--- src/rtl/shift_expander_pkg.sv ---
// Shared widths and the double-width result word type for the shift expander.
// The widths must stay consistent: OUT_W is twice DATA_W, and SHAMT_W is clog2(OUT_W)+1.
package shift_expander_pkg;

    localparam int DATA_W     = 32;
    localparam int OUT_W      = 64;
    localparam int SHAMT_W    = 7;
    localparam int NUM_STAGES = SHAMT_W - 1;

    typedef logic [OUT_W-1:0]   word_t;
    typedef logic [DATA_W-1:0]  operand_t;
    typedef logic [SHAMT_W-1:0] shamt_t;

endpackage

--- src/rtl/shift_expander_if.sv ---
// Operand/result bundle between a producer and the shift expander.
// The producer drives the operand side; the expander returns the registered result.
interface shift_expander_if;
    import shift_expander_pkg::*;

    logic     in_valid;
    logic     sign_ext;
    operand_t input_a;
    shamt_t   shift_index;
    word_t    output_b;
    logic     out_valid;

    modport master (
        output in_valid,
        output sign_ext,
        output input_a,
        output shift_index,
        input  output_b,
        input  out_valid
    );

    modport slave (
        input  in_valid,
        input  sign_ext,
        input  input_a,
        input  shift_index,
        output output_b,
        output out_valid
    );

endinterface

--- src/rtl/shift_expander_stage.sv ---
// One barrel-shifter rank: passes din through, or shifts it left by SHIFT when en is set.
// Vacated low bits are filled with zeros, and bits pushed past the MSB are dropped.
module shift_expander_stage
    import shift_expander_pkg::*;
#(
    parameter int SHIFT = 1
) (
    input  logic  en,
    input  word_t din,
    output word_t dout
);

    assign dout = en ? (din << SHIFT) : din;

endmodule

--- src/rtl/shift_expander_reg.sv ---
// Registered 32-to-64-bit shift expander: it extends the operand, barrel-shifts it left,
// and registers the result. The latency is one cycle and the unit accepts one operation per cycle.
module shift_expander_reg #(
    parameter int DATA_W  = shift_expander_pkg::DATA_W,
    parameter int OUT_W   = shift_expander_pkg::OUT_W,
    parameter int SHAMT_W = shift_expander_pkg::SHAMT_W
) (
    input  logic             clk,
    input  logic             rst_n,
    shift_expander_if.slave  bus
);

    localparam int NUM_STAGES = SHAMT_W - 1;

    logic [DATA_W-1:0]  operand;
    logic [SHAMT_W-1:0] shamt;
    logic [OUT_W-1:0]   extended;
    logic [OUT_W-1:0]   shifted;
    logic [OUT_W-1:0]   result_next;
    logic [OUT_W-1:0]   output_b_reg;
    logic               out_valid_reg;

    assign operand = bus.input_a;
    assign shamt   = bus.shift_index;

    // Replicate the operand MSB only when sign extension is requested.
    assign extended = {{(OUT_W-DATA_W){bus.sign_ext & operand[DATA_W-1]}}, operand};

    // Each stage k shifts by 2^k under shamt[k]; stage 0 takes the extended operand.
    genvar gi;
    generate
        for (gi = 0; gi < NUM_STAGES; gi++) begin : g_stage
            logic [OUT_W-1:0] din;
            logic [OUT_W-1:0] dout;

            if (gi == 0) begin : g_first
                assign din = extended;
            end else begin : g_chain
                assign din = g_stage[gi-1].dout;
            end

            shift_expander_stage #(
                .SHIFT (1 << gi)
            ) u_stage (
                .en   (shamt[gi]),
                .din  (din),
                .dout (dout)
            );
        end
    endgenerate

    assign shifted = g_stage[NUM_STAGES-1].dout;

    // Any amount of OUT_W or more shifts every bit out of the word.
    assign result_next = shamt[SHAMT_W-1] ? '0 : shifted;

    always_ff @(posedge clk or negedge rst_n) begin
        if (!rst_n) begin
            output_b_reg  <= '0;
            out_valid_reg <= 1'b0;
        end else begin
            out_valid_reg <= bus.in_valid;
            if (bus.in_valid) begin
                output_b_reg <= result_next;
            end
        end
    end

    assign bus.output_b  = output_b_reg;
    assign bus.out_valid = out_valid_reg;

endmodule

--- src/flat_wrapper.sv ---
// flat-port wrapper written by rule: the top's interface ports become plain ports
module shift_expander_reg_flat 
#(
    parameter int DATA_W  = shift_expander_pkg::DATA_W,
    parameter int OUT_W   = shift_expander_pkg::OUT_W,
    parameter int SHAMT_W = shift_expander_pkg::SHAMT_W
)
  (clk, rst_n, bus_in_valid, bus_sign_ext, bus_input_a, bus_shift_index, bus_output_b, bus_out_valid);
  shift_expander_if bus_i ();
  input  logic clk;
  input  logic rst_n;
  input wire logic [$bits(bus_i.in_valid)-1:0] bus_in_valid;
  input wire logic [$bits(bus_i.sign_ext)-1:0] bus_sign_ext;
  input wire logic [$bits(bus_i.input_a)-1:0] bus_input_a;
  input wire logic [$bits(bus_i.shift_index)-1:0] bus_shift_index;
  output wire logic [$bits(bus_i.output_b)-1:0] bus_output_b;
  output wire logic [$bits(bus_i.out_valid)-1:0] bus_out_valid;
  assign bus_i.in_valid = bus_in_valid;
  assign bus_i.sign_ext = bus_sign_ext;
  assign bus_i.input_a = bus_input_a;
  assign bus_i.shift_index = bus_shift_index;
  assign bus_output_b = bus_i.output_b;
  assign bus_out_valid = bus_i.out_valid;
  shift_expander_reg #(.DATA_W(DATA_W), .OUT_W(OUT_W), .SHAMT_W(SHAMT_W)) u_core (.clk(clk), .rst_n(rst_n), .bus(bus_i));
endmodule
--- config.mk ---
export PLATFORM = asap7
export DESIGN_NAME = shift_expander_reg_flat
export DESIGN_NICKNAME = d
export VERILOG_FILES = /design/src/rtl/shift_expander_pkg.sv /design/src/rtl/shift_expander_if.sv /design/src/rtl/shift_expander_stage.sv /design/src/rtl/shift_expander_reg.sv /design/src/flat_wrapper.sv
export SDC_FILE = /design/constraint.sdc
export NUM_CORES = 1
export LEC_CHECK = 0
export ABC_CLOCK_PERIOD_IN_PS = 260
export BUFFER_PORTS_ARGS = -buffer_cell BUFx2_ASAP7_75t_R
export CAP_MARGIN = 20
export CORE_MARGIN = 1
export CORE_UTILIZATION = 40
export CORNER = BC
export CTS_CLUSTER_DIAMETER = 10
export DETAILED_ROUTE_END_ITERATION = 7
export HOLD_SLACK_MARGIN = 6.0
export PLACE_DENSITY = 0.64
export SLEW_MARGIN = 15
export SYNTH_ARGS = -nofsm -noshare
export SYNTH_HDL_FRONTEND = slang
export SYNTH_SLANG_ARGS = --single-unit
--- constraint.sdc ---
# times in ps, capacitances in fF
create_clock -name clk -period 260 [get_ports clk]
set_input_delay 52 -clock clk [delete_from_list [all_inputs] [get_ports clk]]
set_output_delay 52 -clock clk [all_outputs]
set_load 1 [all_outputs]
Word level (Yosys, flattened, before mapping)
Index checks and enable logic that the tools add are counted.

storage, ports and cells
  memories = 0
  bits in registers = 65
  RAM bits = 0
  input port bits = 43
  bits in latches = 0
  logic and storage cells = 10
  output and inout port bits = 65
  memory bits (read-only) = 0

operators by class
  multipliers = 0
  shift operators = 0
  bitwise gates (word level) = 1
  add/subtract/negate cells = 0
  multiplexer cells = 7
  divide/modulo/power cells = 0
  order comparisons = 0
  equality and inequality tests = 0
  reductions and logical operators = 0

operator list
  operator     count
  $mux 64      2
  $mux 63      1
  $mux 47      1
  $mux 39      1
  $mux 35      1
  $mux 33      1
  $and 1x1->1  1

Longest topological paths before layout
  word-level depth = 8
  gate-level depth with buffers = 9
  mapped depth without buffers = 7

Modules after synthesis
From an unflattened synthesis, not the netlist that was laid out.

second synthesis, totals
  cells, all modules = 1,063
  area, all modules = 124.426 µm²

by module, submodules not included
  module                                            seq. area each (µm²)  area an instance (µm²)  cells an instance  times used
  shift_expander_reg                                24.640                51.263                  281                1
  shift_expander_stage (u_core.g_stage[1].u_stage)  0.000                 13.764                  140                1
  shift_expander_stage (u_core.g_stage[2].u_stage)  0.000                 13.355                  138                1
  shift_expander_stage (u_core.g_stage[0].u_stage)  0.000                 13.253                  141                1
  shift_expander_stage (u_core.g_stage[3].u_stage)  0.000                 12.378                  133                1
  shift_expander_stage (u_core.g_stage[4].u_stage)  0.000                 11.168                  124                1
  shift_expander_stage (u_core.g_stage[5].u_stage)  0.000                 9.244                   106                1

Worst setup path before layout
OpenSTA, ideal clock, no wires.

  kind = input to register
  start = input bus_shift_index[3]
  end = register u_core.output_b_reg[29], in the netlist u_core.bus.output_b[29]
  setup slack = 32.7 ps
  stages = 8
  required time = 244.7 ps
  library setup time = 15.3 ps
  data arrival time = 212.0 ps
  buffers on the path = 1
  cells stage by stage = BUFx6f NOR2x1 OA211x2 AO21x1 OR2x2 AO222x2 OR3x1 OAI21x1

on the way
  word-level cells in the longest chain between the ends = 4

RTL lines
  what                  RTL line                    RTL
  from (decl)           flat_wrapper.sv:15          input wire logic [$bits(bus_i.shift_index)-1:0] bus_shift_index;
  $mux 47               shift_expander_stage.sv:13  assign dout = en ? (din << SHIFT) : din;
  $mux 63               shift_expander_stage.sv:13
  $mux 64               shift_expander_stage.sv:13
  $mux 64               shift_expander_reg.sv:55    assign result_next = shamt[SHAMT_W-1] ? '0 : shifted;
  to (signal assigned)  shift_expander_reg.sv:64    output_b_reg <= result_next;
  to (decl)             shift_expander_reg.sv:20    logic [OUT_W-1:0] output_b_reg;

No other way between the ends.
A chain may end at the register's enable or synchronous reset.

Worst setup path in the final report
  start = input bus_shift_index[0]
  end = register u_core.output_b_reg[24], in the netlist u_core.bus.output_b[24]

on the way
  word-level cells in the longest chain between the ends = 7

RTL lines
  what     RTL line
  $mux 33  shift_expander_stage.sv:13
  $mux 35  shift_expander_stage.sv:13
  $mux 39  shift_expander_stage.sv:13
  $mux 47  shift_expander_stage.sv:13
  $mux 63  shift_expander_stage.sv:13
  $mux 64  shift_expander_stage.sv:13
  $mux 64  shift_expander_reg.sv:55

No other way between the ends.

==> results.sh <==
export IMPL_status="complete, no violations"
export IMPL_core_um2=214
export IMPL_slowest_stage="OA211x2"
export IMPL_grt_pass1_wl_um=3700
export IMPL_peakVddDrop_mv=4.12
export IMPL_grt_max_degree=45
export IMPL_post_dp_hpwl_um=1990
export IMPL_synth_seq_cells=65
export IMPL_drv_slew=0
export IMPL_synth_top_cells_by_count="INVx1 (117), DFFASRHQNx1 (65), OA211x2 (64)"
export IMPL_cts_htree_levels=3
export IMPL_grt_overflow_total=0
export IMPL_cp_slowest_stage_delay_ps=33
export IMPL_startpoint_type="input port"
export IMPL_synthArstFlopShare=1.00
export IMPL_crit_chain="BUFx2, INVx1, BUFx3, OA211x2, OR3x1, OA211x2, AO22x1, AO21x1, OAI22x1"
export IMPL_yosysMostFrequentCell="INVx1"
export IMPL_cts_hold_buf=0
export IMPL_fin_skew_ps=0
export IMPL_timing_hold_ws_ps=13.2
export IMPL_cp_end_kind="register"
export IMPL_cts_num_sinks=65
export IMPL_viasPerCell=7.71
export IMPL_cts_tree="done"
export IMPL_drv_cap=0
export IMPL_ff2ff_path_depth=3
export IMPL_netlist_instances=713
export IMPL_m2_length_um=934
export IMPL_num_vias=7750
export IMPL_pwr_share_clk=0.264
export IMPL_critPathMaxFanout=12
export IMPL_route_detailed_drc=0
export IMPL_period_share=0.836
export IMPL_dr_pass1_iters=4
export IMPL_root_buffer="BUFx4"
export IMPL_postRouteAntennaNets=0
export IMPL_placedInstanceArea_um2=101
export IMPL_post_cts_resized=0
export IMPL_multi_input_area_um2=52.0
export IMPL_fp_dieW_um=16.7
export IMPL_synth_cell_types=37
export IMPL_relSlewSlack=0.637
export IMPL_grtUsageTotal=0.104
export IMPL_comb_power_share=0.455
export IMPL_area_growth_pct=18.2
export IMPL_largest_reg_flops=64
export IMPL_hold_viol=0
export IMPL_setup_violations=0
export IMPL_clk_latency_ps=47
export IMPL_cts_made_buffers=9
export IMPL_cp_data_arrival_time_ps=248
export IMPL_power_density_mw_per_mm2=10200
export IMPL_drive_gt1_frac=0.405
export IMPL_clk_path_buf_depth=2
export IMPL_path_clk_slew_ps=17
export IMPL_leakage_nw=52.5
export IMPL_design_area_um2=103
export IMPL_crit_path_frequent_cell="OA211x2"
export IMPL_power_frac_seq=0.281
export IMPL_cp_data_required_time_ps=291
export IMPL_swShare=0.401
export IMPL_fin_nets=935
export IMPL_fp_dieH_um=16.7
export IMPL_synth_top_area_frac=0.284
export IMPL_std_cell_rows=54
export IMPL_wire_per_inst_um=2.44
export IMPL_fmax_mhz=4600
export IMPL_synth_top_area_cell="DFFASRHQNx1"
export IMPL_intPower_mw=0.629
export IMPL_dr_wl_m3_um=1170
export IMPL_num_antenna_cells=0
export IMPL_yosysSeqAreaShare=0.284
export IMPL_place_gp_congestion=0.644
export IMPL_regArea_um2=24.6
export IMPL_syn_area_um2=86.9
export IMPL_start_util=0.406
export IMPL_dieArea_um2=280
export IMPL_grt_pass1_vias=6807
export IMPL_post_cts_setup_buffer_count=0
export IMPL_avgSynthCellArea_um2=0.122
export IMPL_drt_iter0_markers=265
export IMPL_switchingPower_mw=0.420
export IMPL_synth_area_leaders="DFFASRHQNx1 (28%), OA211x2 (8.6%), INVx1 (5.9%)"
export IMPL_ys_flop_type="DFFASRHQNx1"
export IMPL_finalWirelength_um=2460
export IMPL_period_minus_slack_ps=217
export IMPL_portBuffers=107
export IMPL_io_pins=108
export IMPL_grt_setup_unrepaired="no"
export IMPL_tightest_slew_ps=116
export IMPL_finalPower_mw=1.05
export IMPL_wl_m4_um=289
export IMPL_fillCellCount=1222
export IMPL_path_class="input port to register"
export IMPL_hold_class="input port to async pin"
export IMPL_yosys_warnings=1
## per-stage QoR
stage          instances  TNS, ps  setup WS [ps]   util
3_3_place_gp         989    -2.20          -1.67  0.472
3_5_place_dp         989    -5.09          -2.46  0.472
6_report            1005        0           42.7  0.480
5_1_grt             1005        0           38.9  0.480
2_1_floorplan        777        0           32.7      -
4_1_cts             1005        0           46.9  0.480
## layout by cell type, fill, tap and decap left out, types with 41 or more instances in the layout
master	n
DFFASRHQNx1	65
NAND2x1	53
BUFx3	41
OR3x1	41
INVx1	117
OA21x2	46
OA211x2	64
BUFx2	108
AO21x1	47
TIEHIx1	65
## worst max-delay path: cells and delay by family
| family | cells | cell delay, ps |
|---|---|---|
| AOI/OAI and AO/OA | 5 | 115 |
| and+or+nand+nor | 1 | 20 |
| buffers and inverters | 3 | 58 |
## kinds of logic after synthesis
family | synth area share
AND/OR/NAND/NOR | 0.183
other | 0.000503
AO/OA/AOI/OAI | 0.416
flip-flops | 0.284
buffers and inverters | 0.117
## area by class of cell
| cell class | count | share of cell area |
|---|---|---|
| Multi-Input combinational cell | 473 | 0.507 |
| Sequential cell | 65 | 0.240 |
| Timing Repair Buffer | 161 | 0.129 |
| Inverter | 117 | 0.0498 |
| Tap cell | 108 | 0.0307 |
| Tie cell | 65 | 0.0277 |
| Clock buffer | 12 | 0.0131 |
| Clock inverter | 4 | 0.00312 |
## path summary, 6_finish.rpt
| check | end | from | slack [ps] |
|---|---|---|---|
| max | u_core.bus.output_b[24] | bus_shift_index[0] | 43 |
| min | u_core.bus.output_b[8] | rst_n | 13 |
| max reg2reg | u_core.bus.output_b[63] | u_core.bus.output_b[63] | 135 |
| min reg2reg | u_core.bus.output_b[54] | u_core.bus.output_b[54] | 38 |
| max in group asynchronous | u_core.bus.output_b[25] | rst_n | 162 |
| min in group clk | u_core.bus.out_valid | bus_in_valid | 29 |
## power groups by stage
stage	sequential [mW]	combinational [mW]	clock [mW]
final	0.295	0.477	0.277
after global routing	0.296	0.496	0.291
after CTS	0.295	0.475	0.280
after detailed placement	0.302	0.475	0
after global placement	0.302	0.473	0
after floorplan	0.299	0.354	0
## routing by layer
metal | track usage | part of all wire
M2 | 0.253 | 0.38
M3 | 0.206 | 0.48
M4 | 0.0254 | 0.12
M5 | 0.0235 | 0.024
M6 | 0 | 0
M7 | 0 | 0
No activity file was read; power rests on OpenSTA's default activity.
